## src/rtl/rr_mux_pkg.sv

```systemverilog
`default_nettype none
// ============================================================================
//  Module   : rr_mux_pkg
//  Purpose  : Shared mode encodings and the circular first-set search helper
//             used by the round-robin multiplexer and its arbiter.
//  Revision : 1.0  initial release
// ============================================================================
package rr_mux_pkg;

    // Operating modes of the multiplexer
    localparam logic MODE_RR    = 1'b0;
    localparam logic MODE_FIXED = 1'b1;

    // Widest request vector the search helper accepts
    localparam int MAX_CH = 64;

    // Index of the first set bit of req[n-1:0] scanning start, start+1, ...
    // modulo n; returns -1 when no bit is set.
    function automatic int first_set_from(input logic [MAX_CH-1:0] req,
                                          input int n,
                                          input int start);
        int result;
        int k;
        result = -1;
        for (int i = 0; i < MAX_CH; i++) begin
            if (i < n && result < 0) begin
                k = (start + i) % n;
                if (req[6'(k)]) begin
                    result = k;
                end
            end
        end
        return result;
    endfunction

endpackage
`default_nettype wire

```

## src/rtl/rr_arbiter.sv

```systemverilog
`default_nettype none
// ============================================================================
//  Module   : rr_arbiter
//  Purpose  : Combinational grant selection: round-robin from ptr+1, or a
//             fixed select index. With RR_MUX_LOCK_EN defined, an active
//             lock restricts the grant to the locked channel in both modes.
//  Revision : 1.0  initial release
// ============================================================================
module rr_arbiter
    import rr_mux_pkg::*;
#(
    parameter int S_LINES = 2,
    parameter int N       = 2**S_LINES
) (
    input  logic [N-1:0]       req,
    input  logic [S_LINES-1:0] ptr,
    input  logic               mode,
    input  logic [S_LINES-1:0] sel,
`ifdef RR_MUX_LOCK_EN
    input  logic               lock_active,
    input  logic [S_LINES-1:0] lock_ch,
`endif
    output logic [S_LINES-1:0] grant_idx,
    output logic               grant_valid
);

    logic [S_LINES-1:0] start_idx;
    int                 rr_pick;

    // Search begins one past the last winner; the S_LINES-bit add wraps N-1 to 0
    assign start_idx = ptr + 1'b1;

    // Pick the grant for the current mode (and lock state, when enabled)
    always_comb begin
        grant_idx   = '0;
        grant_valid = 1'b0;
        rr_pick     = first_set_from(MAX_CH'(req), N, int'(start_idx));
`ifdef RR_MUX_LOCK_EN
        if (lock_active) begin
            grant_idx   = lock_ch;
            grant_valid = req[lock_ch];
        end else
`endif
        if (mode == MODE_FIXED) begin
            grant_idx   = sel;
            grant_valid = req[sel];
        end else if (rr_pick >= 0) begin
            grant_idx   = S_LINES'(rr_pick);
            grant_valid = 1'b1;
        end
    end

endmodule
`default_nettype wire

```

## src/rtl/rr_mux_mxn.sv

```systemverilog
`default_nettype none
// ============================================================================
//  Module   : rr_mux_mxn
//  Purpose  : Registered N:1 multiplexer with valid/ready on every input
//             channel and on the output. Round-robin or fixed-select mode,
//             one-deep output register, one cycle of latency, 1 beat/cycle.
//  Options  : RR_MUX_LOCK_EN adds in_last/out_last and packet locking.
//  Revision : 1.0  initial release
// ============================================================================
module rr_mux_mxn
    import rr_mux_pkg::*;
#(
    parameter int S_LINES = 2,
    parameter int D_WIDTH = 8
) (
    input  logic                          clk,
    input  logic                          rst_n,
    input  logic [D_WIDTH*(2**S_LINES)-1:0] in_data,
    input  logic [(2**S_LINES)-1:0]       in_valid,
    output logic [(2**S_LINES)-1:0]       in_ready,
`ifdef RR_MUX_LOCK_EN
    input  logic [(2**S_LINES)-1:0]       in_last,
    output logic                          out_last,
`endif
    input  logic                          mode,
    input  logic [S_LINES-1:0]            sel,
    output logic [D_WIDTH-1:0]            out_data,
    output logic                          out_valid,
    output logic [S_LINES-1:0]            out_sel,
    input  logic                          out_ready
);

    localparam int N = 2**S_LINES;

    logic [D_WIDTH-1:0] chan_data [N];
    logic [S_LINES-1:0] ptr;
    logic [S_LINES-1:0] grant_idx;
    logic               grant_valid;
    logic               load;
    logic               take;

`ifdef RR_MUX_LOCK_EN
    logic               lock_active;
    logic [S_LINES-1:0] lock_ch;
`endif

    // Split the flat input bus into per-channel words
    for (genvar k = 0; k < N; k++) begin : g_chan
        assign chan_data[k] = in_data[D_WIDTH*k +: D_WIDTH];
    end

    // Output register can accept a new beat when empty or being drained
    assign load = !out_valid || out_ready;
    assign take = rst_n && load && grant_valid;

    rr_arbiter #(
        .S_LINES (S_LINES),
        .N       (N)
    ) u_arbiter (
        .req         (in_valid),
        .ptr         (ptr),
        .mode        (mode),
        .sel         (sel),
`ifdef RR_MUX_LOCK_EN
        .lock_active (lock_active),
        .lock_ch     (lock_ch),
`endif
        .grant_idx   (grant_idx),
        .grant_valid (grant_valid)
    );

    // One-hot accept to the granted producer, only when the beat is taken
    always_comb begin
        in_ready = '0;
        if (take) begin
            in_ready[grant_idx] = 1'b1;
        end
    end

    // Output register, priority pointer and lock state
    always_ff @(posedge clk) begin
        if (!rst_n) begin
            out_valid   <= 1'b0;
            out_data    <= '0;
            out_sel     <= '0;
            ptr         <= '1;
`ifdef RR_MUX_LOCK_EN
            out_last    <= 1'b0;
            lock_active <= 1'b0;
            lock_ch     <= '0;
`endif
        end else if (load) begin
            if (grant_valid) begin
                out_valid   <= 1'b1;
                out_data    <= chan_data[grant_idx];
                out_sel     <= grant_idx;
                ptr         <= grant_idx;
`ifdef RR_MUX_LOCK_EN
                out_last    <= in_last[grant_idx];
                lock_active <= !in_last[grant_idx];
                lock_ch     <= grant_idx;
`endif
            end else begin
                out_valid <= 1'b0;
            end
        end
    end

endmodule
`default_nettype wire

```

## config.mk

```make
export PLATFORM = ihp-sg13g2
export DESIGN_NAME = rr_mux_mxn
export DESIGN_NICKNAME = d
export VERILOG_FILES = /design/src/rtl/rr_mux_pkg.sv /design/src/rtl/rr_arbiter.sv /design/src/rtl/rr_mux_mxn.sv
export SDC_FILE = /design/constraint.sdc
export NUM_CORES = 1
export LEC_CHECK = 0
export ABC_AREA = 0
export BUFFER_PORTS_ARGS = -buffer_cell sg13g2_buf_2
export CAP_MARGIN = 10
export CORE_AREA = 20 20 83 86
export CTS_CLUSTER_DIAMETER = 40
export CTS_CLUSTER_SIZE = 6
export DETAILED_ROUTE_END_ITERATION = 10
export DIE_AREA = 0 0 103 106
export GPL_TIMING_DRIVEN = 0
export PLACE_DENSITY = 0.83
export SYNTH_ARGS = -nofsm -noshare
export SYNTH_HDL_FRONTEND = slang
export SYNTH_SLANG_ARGS = --single-unit
```

## constraint.sdc

```tcl
create_clock -name clk -period 2.95 [get_ports clk]
set_clock_uncertainty 0.05 [all_clocks]
set_input_delay 0.7375 -clock clk [delete_from_list [all_inputs] [get_ports clk]]
set_output_delay 0.7375 -clock clk [all_outputs]
set_load 0.02 [all_outputs]
```

* After elaboration in Yosys (flattened, before gate mapping)
Cells that the tools add are included.
** Storage, ports and cells
- Flip-flop bits (word level) :: 13
- Input bits :: 42
- Output and inout port bits :: 15
- Logic and storage cells :: 64
** Cells by class
- Add/sub/neg operators :: 4
- $lt $le $gt $ge :: 12
- Mux-type cells :: 31
- Bitwise operators :: 4
- Reduce and logical (&&, ||, !) cells :: 9
** Operator list (number)
- 2-to-1 mux 32 bit :: 7
- less-than comparator 32 x 1 -> 1 bit (second input constant) :: 3
- >= comparator 32 x 1 -> 1 bit (second input constant) :: 1
- less-than comparator 3 x 8 -> 1 bit (second input constant) :: 3
- binary-select mux 8 bit (select 2 bit) :: 1
- 2-to-1 mux 8 bit :: 2
- 2-to-1 mux 1 bit :: 12
- binary-select mux 1 bit (select 3 bit) :: 3
- less-than comparator 2 x 7 -> 1 bit (second input constant) :: 1
- less-than comparator 2 x 3 -> 1 bit (second input constant) :: 2
- OR reduction 2 bit :: 3
- adder 2 x 1 -> 2 bit (second input constant) :: 2
- adder 2 bit (second input constant) :: 2
- binary-select mux 1 bit (select 2 bit) :: 2
- 2-to-1 mux 2 bit :: 2
- 2-to-1 mux 4 bit :: 1
- bitwise AND 1 bit (first input constant) :: 3
- >= comparator 3 bit (second input constant) :: 1
- logical AND 1 bit :: 3
- NOT 2 -> 3 bit :: 1
- demux 1 bit (select 2 bit) :: 1
- >= comparator 2 x 1 -> 1 bit (second input constant) :: 1
- AND reduction 2 bit :: 1
- logical NOT 1 bit :: 1
- logical OR 1 bit :: 1

* Logic depth before layout (Yosys ltp)
Gate-level depths: netlist of the first run.
- Depth after elaboration :: 21
- Mapped depth :: 8
- Depth with buffers taken out :: 6

* Modules after synthesis
Synthesis of the first run repeated with hierarchy kept, for this count alone.
** Second synthesis, totals
- Cells, all modules :: 101
- Area, all modules :: 1772.7 µm²
** Modules (own cells, without submodules)
- rr_mux_mxn :: times used 1, cells each 75, area each 1487.8 µm², sequential area each 636.9 µm²
- rr_arbiter :: times used 1, cells each 26, area each 284.9 µm², sequential area each 0.0 µm²

* Worst setup path after synthesis of the first run
No wires, ideal clock.
- Kind :: input port to output port
- From :: in in_valid[2]
- To :: out in_ready[1]
- Data arrival time :: 1599 ps
- Required time :: 2162 ps
- Path slack :: 563 ps
- Cell stages on the path :: 8
- Buffers on the path :: 2
- Cells stage by stage :: mux2_1 a221oi_1 o21ai_1 o21ai_1 buf_4 buf_8 inv_1 nor3_1
** On the way
- Longest elaborated chain between the ends :: 17
- Elaborated cells between the ends (all ways) :: 35
- Classes of those cells :: order compare: 6; mux: 27; reduce/logical: 2
** Ends and longest elaborated chain
- start: declaration :: RTL line rr_mux_mxn.sv:19 : input logic [(2**S_LINES)-1:0] in_valid,
- binary-select mux 1 bit (select 2 bit) or binary-select mux 1 bit (select 3 bit) (tied branches) :: RTL line rr_mux_pkg.sv:28 : if (req[6'(k)]) begin
- 2-to-1 mux 1 bit (implied by the code) :: RTL line rr_mux_pkg.sv:28
- 2-to-1 mux 32 bit or 2-to-1 mux 1 bit (tied branches) :: RTL line rr_mux_pkg.sv:28
- less-than comparator 32 x 1 -> 1 bit or 2-to-1 mux 32 bit (tied branches) :: RTL line rr_mux_pkg.sv:26, rr_mux_pkg.sv:28
- 2-to-1 mux 32 bit :: RTL line rr_mux_pkg.sv:26 : if (i < n && result < 0) begin
- less-than comparator 32 x 1 -> 1 bit or 2-to-1 mux 32 bit (tied branches) :: RTL line rr_mux_pkg.sv:26, rr_mux_pkg.sv:28
- 2-to-1 mux 32 bit :: RTL line rr_mux_pkg.sv:26
- less-than comparator 32 x 1 -> 1 bit or 2-to-1 mux 32 bit (tied branches) :: RTL line rr_mux_pkg.sv:26, rr_mux_pkg.sv:28
- 2-to-1 mux 32 bit :: RTL line rr_mux_pkg.sv:26
- >= comparator 32 x 1 -> 1 bit :: RTL line rr_arbiter.sv:47 : end else if (rr_pick >= 0) begin
- 2-to-1 mux 2 bit :: RTL line rr_arbiter.sv:47
- 2-to-1 mux 2 bit :: RTL line rr_arbiter.sv:44 : if (mode == MODE_FIXED) begin
- less-than comparator 2 x 3 -> 1 bit (implied by the code) or >= comparator 2 x 1 -> 1 bit (tied branches) :: RTL line rr_mux_mxn.sv:76 : in_ready[grant_idx] = 1'b1;
- logical AND 1 bit (implied by the code) :: RTL line rr_mux_mxn.sv:76
- 2-to-1 mux 1 bit (implied by the code) :: RTL line rr_mux_mxn.sv:76
- demux 1 bit (select 2 bit) :: RTL line rr_mux_mxn.sv:76
- 2-to-1 mux 4 bit * :: RTL line rr_mux_mxn.sv:75 : if (take) begin
- end: declaration :: RTL line rr_mux_mxn.sv:20 : output logic [(2**S_LINES)-1:0] in_ready,
Every way passes the cells marked *; elsewhere a longest branch is shown, timed or not. The select of a mux whose other input is x is not followed.

* Worst setup path after layout of the first run
- From :: in in_valid[0]
- To :: out in_ready[1]
The elaborated chain is that of the path after synthesis.

==> results by group, run 1 <==
STA
  – Final critical-path share of the clock period: 92.7%
  – Pin slew with the least headroom to its limit: 0.246 ns
  – Slew HR: 90.2%
  – RSZ-0062 raised after global routing: no
  – Final Max Tran Viols: 0
  – Fmax: 0.366 GHz
  – Final setup vio count: 0
  – Pins over their fanout limit: 0
  – Final Hold Vio Count: 0
  – Fin crit period: 2.73 ns
  – Total negative slack: 0 ns

Synth
  – Warnings, synthesis: 1
  – Synth top area share: 32.7%
  – Dominant cell type by area after synthesis: dfrbpq_1
  – Mapped Cells: 129
  – Synth unique cells: 26
  – Synth top area cells: dfrbpq_1 (33%), mux4_1 (7.8%), o21ai_1 (6.5%)
  – Syn Std Cell Area: 0.00195 mm^2
  – Register area share after synthesis: 32.7%
  – Avg Cell Area, Syn: 15.1 um^2
  – Synth Register Bits: 13

Global route
  – Total track usage: 5.99%
  – Pin count of the biggest net entering global routing: 9
  – Initial antenna violation count: 0
  – First-pass GRT wire length: 7260 um
  – Vias in the first global route: 1107
  – Grt total ovfl: 0

Drt
  – Final ANT Viol Nets: 0
  – DRT Pass-1 Iters: 4
  – Vias: 1057
  – Number of remaining DRC errors: 0
  – Initial DRC count: 35
  – Vias/cell: 5.13
  – Routed WL per cell: 22.8 um
  – Drt total wl: 4710 um

Flow run
  – Max Cap Viol: 0

Finish
  – Fin area: 0.00261 mm^2
  – Total inserted antenna cells: 0
  – Commonest non-fill, non-tap cell in the layout: buf_2
  – Proportion of layout cells with a drive suffix above 1: 35.0%
  – Most frequent cells in the layout: buf_2 (60), inv_1 (18), nand2_1 (14), o21ai_1 (14)
  – # fillers: 199
  – # nets final: 249
  – Total area of sequential cells: 637 um^2
  – Area Growth Syn to Fin: 34.1%
  – Area of the multi-input gates: 0.00108 mm^2

Pwr
  – P per Cell Area: 185 mW/mm^2
  – Cell internal pwr: 360 uW
  – P_sw: 122 uW
  – Switching Fraction: 25.3%
  – Peak VDD IR: 1.38 mV
  – Logic pwr share: 32.1%
  – Sequential share of power: 55.5%
  – Clock network power share: 12.4%
  – Leakage: 0.0869 uW

Die
  – Die Width: 103 um
  – IO Pins: 57
  – Num tapcells: 0
  – DIE HEIGHT: 106 um
  – Core box area: 0.00377 mm^2
  – Die Area: 0.0109 mm^2
  – Initial Util: 51.5%
  – FP Rows: 16

Place
  – DP HPWL: 4060 um
  – I/O Buffers: 55
  – Cell Area, Placed: 0.00257 mm^2
  – Placer Congestion: 0.597

Run status
  – Status: finished, final reports clean

Clock tree
  – Max Buffers Root-to-Sink: 2
  – Clock latency on the worst-skew pair: 0.17 ns
  – Post-CTS Hold Fix Bufs: 0
  – CTS resizes: 0
  – Num CTS Buffers: 3
  – Post-CTS Setup Bufs: 0
  – CTS H-tree lvls: 1
  – Reg clk slew, reported paths: 0.08 ns
  – CTS tree: done
  – CTS Sinks: 13
  – CTS Root Buffer Type: buf_2

Setup path
  – WP data arrival: 1.95 ns
  – Crit Path Class: in -> out
  – Critical Path Fanout Max: 8
  – Startpoint Class: input port
  – CP Capture Type: output port
  – Critical Path RT: 2.16 ns

Hold path
  – Worst min path class: reg -> reg
[per-stage QoR]
stage / worst slack [ns] / utilization [%] / power (uW) / hold WS [ns] / cells
CTS: 0.162 / 69.1 / 485 / 0.296 / 206
floorplan: 0.563 / - / 372 / 0.300 / 141
global route: 0.0849 / 69.1 / 505 / 0.318 / 206
global placement: 0.411 / 67.1 / 420 / 0.267 / 196
finish: 0.217 / 69.1 / 482 / 0.292 / 206
detailed placement: 0.164 / 68.2 / 428 / 0.272 / 202
[cells in the mapped netlist]
| master | count |
|---|---|
| inv_1 | 17 |
| nand2_1 | 14 |
| o21ai_1 | 14 |
| dfrbpq_1 | 13 |
| nor2_1 | 12 |
| nor3_1 | 9 |
| a21oi_1 | 6 |
| mux2_1 | 6 |
| and4_1 | 5 |
| nand2b_1 | 5 |
| nor4_2 | 5 |
| mux4_1 | 4 |
| a21o_1 | 2 |
| a221oi_1 | 2 |
| buf_1 | 2 |
| buf_8 | 2 |
| nor2b_1 | 2 |
| a21oi_2 | 1 |
| and2_1 | 1 |
| buf_16 | 1 |
| buf_2 | 1 |
| buf_4 | 1 |
| nand2b_2 | 1 |
| nor2b_2 | 1 |
| or4_1 | 1 |
| tiehi | 1 |
[final timing paths]
| check | from | end | slack [ns] | cells after the start |
|---|---|---|---|---|
| max | in_valid[0] | in_ready[1] | 0.22 | 11 |
| min | out_data[6] | out_data[6] | 0.29 | 2 |
| max reg2reg | ptr[1] | out_data[5] | 1.30 | 8 |
| min reg2reg | out_data[6] | out_data[6] | 0.29 | 2 |
[routing by layer]
| layer | vias to the layer above | routed length (um) | track usage (%) |
|---|---|---|---|
| Metal5 | - | 0 | 0 |
| Metal2 | 448 | 2540 | 15.7 |
| Metal4 | 0 | 46 | 0 |
| Metal1 | 599 | - | - |
| Metal3 | 10 | 2120 | 9.22 |
[worst max-delay path: stages]
cell	delay, ns
buf_2	0.10
mux2_1	0.12
a221oi_1	0.14
o21ai_1	0.08
o21ai_1	0.11
buf_4	0.15
buf_8	0.08
buf_2	0.11
inv_1	0.06
nor3_1	0.12
buf_2	0.14
[power groups by stage]
| stage | clock network, uW | registers, uW | logic [uW] |
|---|---|---|---|
| 6_report | 59.8 | 267 | 155 |
| 5_1_grt | 66.9 | 269 | 169 |
| 4_1_cts | 61.8 | 268 | 155 |
| 3_5_place_dp | 0 | 273 | 155 |
| 3_3_place_gp | 0 | 272 | 148 |
| 2_1_floorplan | 0 | 281 | 90.3 |
[registers in the layout, indices dropped and copies added, names as in the netlist]
name and flops:
out_sel 2, ptr 2, out_data 8, out_valid 1
[cell families (layout without fill, tap and decap cells)]
group	Yosys count	after routing	share of synthesized area, %
flops	13	13	32.7
compound gates	25	25	12.9
buf+inv	24	89	11.5
simple gates	56	56	29.1
mux	10	10	13.4
other cells	1	13	0.373
[area by class of cell]
class                           count  share of cell area [%]
Inverter                           17                    3.55
Timing Repair Buffer               61                    20.9
Clock inverter                      1                   0.209
Multi-Input combinational cell     91                    41.3
Sequential cell                    13                    24.4
Clock buffer                        3                    1.04
Buffer                              7                    5.01
Tie cell                           13                    3.62
Power figures use the tool's default switching activity.
==> run 2: changes to the inputs <==
CORE_AREA = default   (was 20 20 83 86)
CORE_MARGIN = 20   (was default)
CORE_UTILIZATION = 49   (was default)
DIE_AREA = default   (was 0 0 103 106)
PLACE_DENSITY = 0.82   (was 0.83)
clock period = 2.9 ns   (was 2.95 ns; I/O delays follow)
==> results by group, run 2 (synthesis results as in run 1) <==
Run status
  – Status: finished, final reports clean

Finish
  – Commonest non-fill, non-tap cell in the layout: buf_2
  – Top reg by flops: out_data
  – Max FFs per register: 8 (unchanged)
  – Post-layout util: 73.7% (+4.6 points)
  – # nets final: 249 (unchanged)
  – Final std cells w/o fill: 206 (unchanged)
  – Area Growth Syn to Fin: 34.1% (unchanged)
  – Total inserted antenna cells: 0 (unchanged)
  – Most frequent cells in the layout: buf_2 (60), inv_1 (18), nand2_1 (14), o21ai_1 (14)
  – Biggest regs: out_data x8, out_sel x2, ptr x2
  – Proportion of layout cells with a drive suffix above 1: 35.0% (unchanged)

Setup path
  – CP Capture Type: output port
  – Critical Path Fanout Max: 8 (unchanged)
  – Critical Path RT: 2.12 ns (-0.04 ns)
  – Startpoint Class: input port
  – Most frequent cell on the critical path: buf_2
  – Crit path max-delay family: buffers and inverters
  – WP data arrival: 1.97 ns (+0.02 ns)
  – Worst Path Buf+Inv: 6 (unchanged)
  – Crit Path Class: in -> out
  – Crit path cell chain: buf_2, mux2_1, a221oi_1, o21ai_1, o21ai_1, buf_4, buf_8, buf_2, inv_1, nor3_1, buf_2
  – Delay of the slowest critical-path stage: 0.16 ns (about the same)
  – Slowest CP cell: a221oi_1
  – RR Startpoint: ptr[1]
  – Register-to-Register Path Depth: 8 (unchanged)
  – Worst R2R End: out_data[7]
  – Worst reg-to-reg setup slack: 1.19 ns (-0.11 ns)

Clock tree
  – CTS tree: done
  – CTS H-tree lvls: 1 (unchanged)
  – Num CTS Buffers: 3 (unchanged)
  – Clock latency on the worst-skew pair: 0.17 ns (about the same)
  – Max Buffers Root-to-Sink: 2 (unchanged)
  – CTS Root Buffer Type: buf_2
  – Post-CTS Hold Fix Bufs: 0 (unchanged)
  – Reg clk slew, reported paths: 0.08 ns (about the same)
  – CTS Sinks: 13 (unchanged)
  – Post-CTS Setup Bufs: 0 (unchanged)

STA
  – Slew HR: 89.9% (-0.29 points)
  – Final Hold Vio Count: 0 (unchanged)
  – Final setup vio count: 0 (unchanged)
  – Final Max Tran Viols: 0 (unchanged)
  – Total negative slack: 0 ns (unchanged)
  – Pin slew with the least headroom to its limit: 0.253 ns (+0.00738 ns)
  – RSZ-0062 raised after global routing: no
  – Fin crit period: 2.74 ns
  – Pins over their fanout limit: 0 (unchanged)
  – Final critical-path share of the clock period: 94.6%
  – Fmax: 0.365 GHz

Global route
  – Grt total ovfl: 0 (unchanged)
  – Initial antenna violation count: 0 (unchanged)
  – Total track usage: 6.36% (+0.36 points)
  – First-pass GRT wire length: 7470 um (+3.0%)
  – Pin count of the biggest net entering global routing: 9 (unchanged)
  – Vias in the first global route: 1134 (+2.4%)

Pwr
  – Leakage: 0.0742 uW (-15%)
  – Peak VDD IR: 3.13 mV (+130%)
  – P per Cell Area: 189 mW/mm^2 (+2.5%)

Die
  – Die Area: 0.0106 mm^2 (-2.8%)
  – Die Width: 103 um (about the same)
  – Core box area: 0.00354 mm^2 (-6.2%)
  – Num tapcells: 0 (unchanged)
  – DIE HEIGHT: 103 um (-2.8%)
  – IO Pins: 57 (unchanged)
  – Initial Util: 55.0% (+3.4 points)
  – FP Rows: 15 (-1)

Place
  – Post-Place Cells: 202 (unchanged)
  – I/O Buffers: 55 (unchanged)
  – Placer Congestion: 0.535 (-10%)
  – DP HPWL: 4160 um (+2.4%)

Hold path
  – Worst Hold Endpoint: out_data[4]
  – Hold path start: out_data[4]
  – Hold Path Depth: 2 (unchanged)
  – Worst min path class: reg -> reg

Flow run
  – Max Cap Viol: 0 (unchanged)

Drt
  – Final ANT Viol Nets: 0 (unchanged)
  – Drt total wl: 4920 um (+4.6%)
  – Initial DRC count: 70 (+100%)
  – Number of remaining DRC errors: 0 (unchanged)
  – Vias/cell: 5.51 (+7.4%)
  – DRT Pass-1 Iters: 4 (unchanged)
  – Routed WL per cell: 23.9 um (+4.6%)
  – Vias: 1135 (+7.4%)
-- run 2: cell counts in the layout (fill, tap and decap cells not counted) --
Identical to the previous run, type by type.
-- run 2: what timing repair did --
action,in CTS,in global routing
gates resized for setup,0,1
endpoints found under the hold margin,0,0
setup endpoints to repair,0,2
-- run 2: per-layer routing --
| layer | routed length, um | vias to the layer above | track usage, % |
|---|---|---|---|
| Metal1 | - | 600 | - |
| Metal2 | 2820 | 509 | 17.0 |
| Metal4 | 80 | 0 | 0 |
| Metal5 | 0 | - | 0 |
| Metal3 | 2020 | 26 | 9.39 |
-- run 2: final cells by class --
cell class              count  area (um^2)
plain buffers               7          131
clock buffers               3         27.2
clock inverters             1         5.44
fillers                   176          929
inverters                  17         92.5
multi-input cells          91         1080
flip-flops and latches     13          637
tie cells                  13         94.3
repair buffers             61          544
-- run 2: worst max-delay path by stage --
stage	end	slack [ns]	start	cells after the start
after CTS	in_ready[1]	0.1	in_valid[2]	11
after detailed placement	in_ready[1]	0.1	in_valid[2]	11
final	in_ready[1]	0.16	in_valid[2]	11
after global routing	in_ready[1]	0.02	in_valid[2]	11
after floorplan	in_ready[1]	0.54	in_valid[2]	8
after global placement	in_ready[3]	0.37	in_valid[0]	10
-- run 2: where the power goes --
group,switching [uW],internal (uW),total [uW]
Sequential,8.82,263,272
Clock,38.5,21.9,60.5
Combinational,80.1,81.1,161
Total,128,366,494
-- run 2: metrics by stage --
stage / area, um^2 / power, uW / setup slack (ns) / hold slack (ns)
2_1_floorplan: 2030 / 378 / 0.538 / 0.300
3_3_place_gp: 2530 / 427 / 0.374 / 0.268
3_5_place_dp: 2570 / 437 / 0.0980 / 0.269
4_1_cts: 2610 / 495 / 0.0964 / 0.291
5_1_grt: 2610 / 514 / 0.0201 / 0.312
6_report: 2610 / 494 / 0.157 / 0.291
-- run 2: worst register-to-register path, stage delays in order, from the launching register on --
cell,delay [ns]
dfrbpq_1,0.29
nand2_1,0.09
a221oi_1,0.22
a21o_1,0.18
buf_8,0.09
buf_16,0.07
buf_1,0.22
mux4_1,0.29
a21oi_1,0.09
==> run 3: changes to the inputs <==
CORE_MARGIN = default   (was 20)
==> results by group, run 3 (synthesis results as in run 1) <==
Setup path
  – Crit Path Class: in -> out
  – Crit path cell chain: buf_2, mux2_1, a221oi_1, o21ai_1, o21ai_1, buf_4, buf_8, buf_1, inv_1, nor3_1, buf_2
  – Delay of the slowest critical-path stage: 0.16 ns (about the same)
  – CP Capture Type: output port
  – Critical Path RT: 2.12 ns (about the same)
  – Critical Path Fanout Max: 8 (unchanged)
  – Startpoint Class: input port
  – Register-to-Register Path Depth: 8 (unchanged)
  – Slowest CP cell: buf_4
  – WP data arrival: 1.98 ns (about the same)

Finish
  – Total inserted antenna cells: 0 (unchanged)
  – Most frequent cells in the layout: buf_2 (59), inv_1 (18), nand2_1 (14), o21ai_1 (14)
  – # nets final: 249 (unchanged)
  – Proportion of layout cells with a drive suffix above 1: 34.5% (-0.49 points)
  – Area of the multi-input gates: 0.00108 mm^2 (unchanged)
  – Area Growth Syn to Fin: 34.0% (about the same)
  – Final std cells w/o fill: 206 (unchanged)
  – Biggest regs: out_data x8, out_sel x2, ptr x2
  – # fillers: 204 (+16%)
  – Commonest non-fill, non-tap cell in the layout: buf_2
  – Post-layout util: 69.1% (-4.7 points)
  – Total area of sequential cells: 637 um^2 (unchanged)
  – Top reg by flops: out_data
  – Max FFs per register: 8 (unchanged)

Place
  – I/O Buffers: 55 (unchanged)
  – DP HPWL: 3900 um (-6.3%)
  – Pre-CTS setup slack: 0.137 ns (+0.0387 ns)
  – Post-Place Cells: 202 (unchanged)
  – Placer Congestion: 0.548 (+2.4%)

STA
  – Final critical-path share of the clock period: 95.0% (+0.37 points)
  – Final setup vio count: 0 (unchanged)
  – Final Hold Vio Count: 0 (unchanged)
  – Fin crit period: 2.75 ns (+0.0108 ns)
  – RSZ-0062 raised after global routing: no
  – Fmax: 0.363 GHz (-0.39%)
  – Slew HR: 90.2% (+0.34 points)
  – Pin slew with the least headroom to its limit: 0.245 ns (-0.00854 ns)
  – Total negative slack: 0 ns (unchanged)
  – PnR worst setup slack: 0.146 ns (-0.0108 ns)
  – Final Max Tran Viols: 0 (unchanged)
  – Pins over their fanout limit: 0 (unchanged)
  – Post-Route Hold Slack: 0.292 ns (+0.000962 ns)

Global route
  – Pin count of the biggest net entering global routing: 9 (unchanged)
  – First-pass GRT wire length: 7450 um (-0.28%)
  – Total track usage: 7.01% (+0.66 points)
  – Grt total ovfl: 0 (unchanged)
  – Vias in the first global route: 1156 (+1.9%)
  – Initial antenna violation count: 0 (unchanged)

Die
  – Core box area: 0.00377 mm^2 (+6.7%)
  – FP Rows: 16 (+1)
  – Num tapcells: 0 (unchanged)
  – Die Width: 98.0 um (-4.9%)
  – Die Area: 0.00960 mm^2 (-9.5%)
  – IO Pins: 57 (unchanged)
  – Initial Util: 51.5% (-3.4 points)
  – DIE HEIGHT: 98.0 um (-4.9%)

Clock tree
  – Reg clk slew, reported paths: 0.08 ns (about the same)
  – CTS tree: done
  – Post-CTS Hold Fix Bufs: 0 (unchanged)
  – CTS H-tree lvls: 1 (unchanged)
  – CTS Sinks: 13 (unchanged)
  – Max Buffers Root-to-Sink: 2 (unchanged)
  – CTS resizes: 0 (unchanged)
  – Post-CTS Setup Bufs: 0 (unchanged)
  – CTS Root Buffer Type: buf_2
  – Num CTS Buffers: 3 (unchanged)
  – Clock latency on the worst-skew pair: 0.17 ns (about the same)

Flow run
  – Max Cap Viol: 0 (unchanged)

Pwr
  – P per Cell Area: 188 mW/mm^2 (-0.47%)
  – Leakage: 0.0876 uW (+18%)
  – Peak VDD IR: 2.20 mV (-30%)

Drt
  – Drt total wl: 4620 um (-6.2%)
  – Vias: 1110 (-2.2%)
  – Vias/cell: 5.39 (-2.2%)
  – Number of remaining DRC errors: 0 (unchanged)
  – Routed WL per cell: 22.4 um (-6.2%)
  – Final ANT Viol Nets: 0 (unchanged)
  – Initial DRC count: 47 (-33%)
  – DRT Pass-1 Iters: 4 (unchanged)

Hold path
  – Worst min path class: reg -> reg
  – Hold Path Depth: 2 (unchanged)

Run status
  – Status: finished, final reports clean
-- run 3: final cells by class --
type	count	share of cell area [%]
clock buffer	3	1.04
clock inverter	1	0.209
timing repair buffer	61	20.8
sequential	13	24.4
inverter	17	3.55
multi-input combinational	91	41.3
tie	13	3.62
buffer	7	5.01
-- run 3: worst max-delay path: cells and delay by family --
| family | cells | cell delay, ns |
|---|---|---|
| buffers and inverters | 6 | 0.71 |
| AOI/OAI and AO/OA | 3 | 0.31 |
| muxes | 1 | 0.13 |
| and+or+nand+nor | 1 | 0.10 |
-- run 3: through the flow --
stage               power, uW  cell area, um^2
floorplan                 378             2030
global placement          426             2530
detailed placement        435             2570
CTS                       494             2610
global route              516             2610
finish                    491             2610
-- run 3: metal layers --
layer	global-route usage [%]	up-vias	wire, um
Metal2	19.7	492	2740
Metal5	0	-	0
Metal1	-	601	-
Metal4	0	0	37
Metal3	9.71	17	1840
-- run 3: path summary, 6_finish.rpt --
check                           slack [ns]   startpoint     endpoint
worst max-delay path                  0.15  in_valid[0]  in_ready[1]
worst min-delay path                  0.29  out_data[6]  out_data[6]
worst max register to register        1.28       ptr[1]  out_data[3]
worst min register to register        0.29  out_data[6]  out_data[6]
-- run 3: power breakdown --
| group | switching [uW] | internal (uW) |
|---|---|---|
| clock network | 39.0 | 21.9 |
| registers | 8.93 | 263 |
| logic | 77.3 | 80.7 |
| total | 125 | 366 |
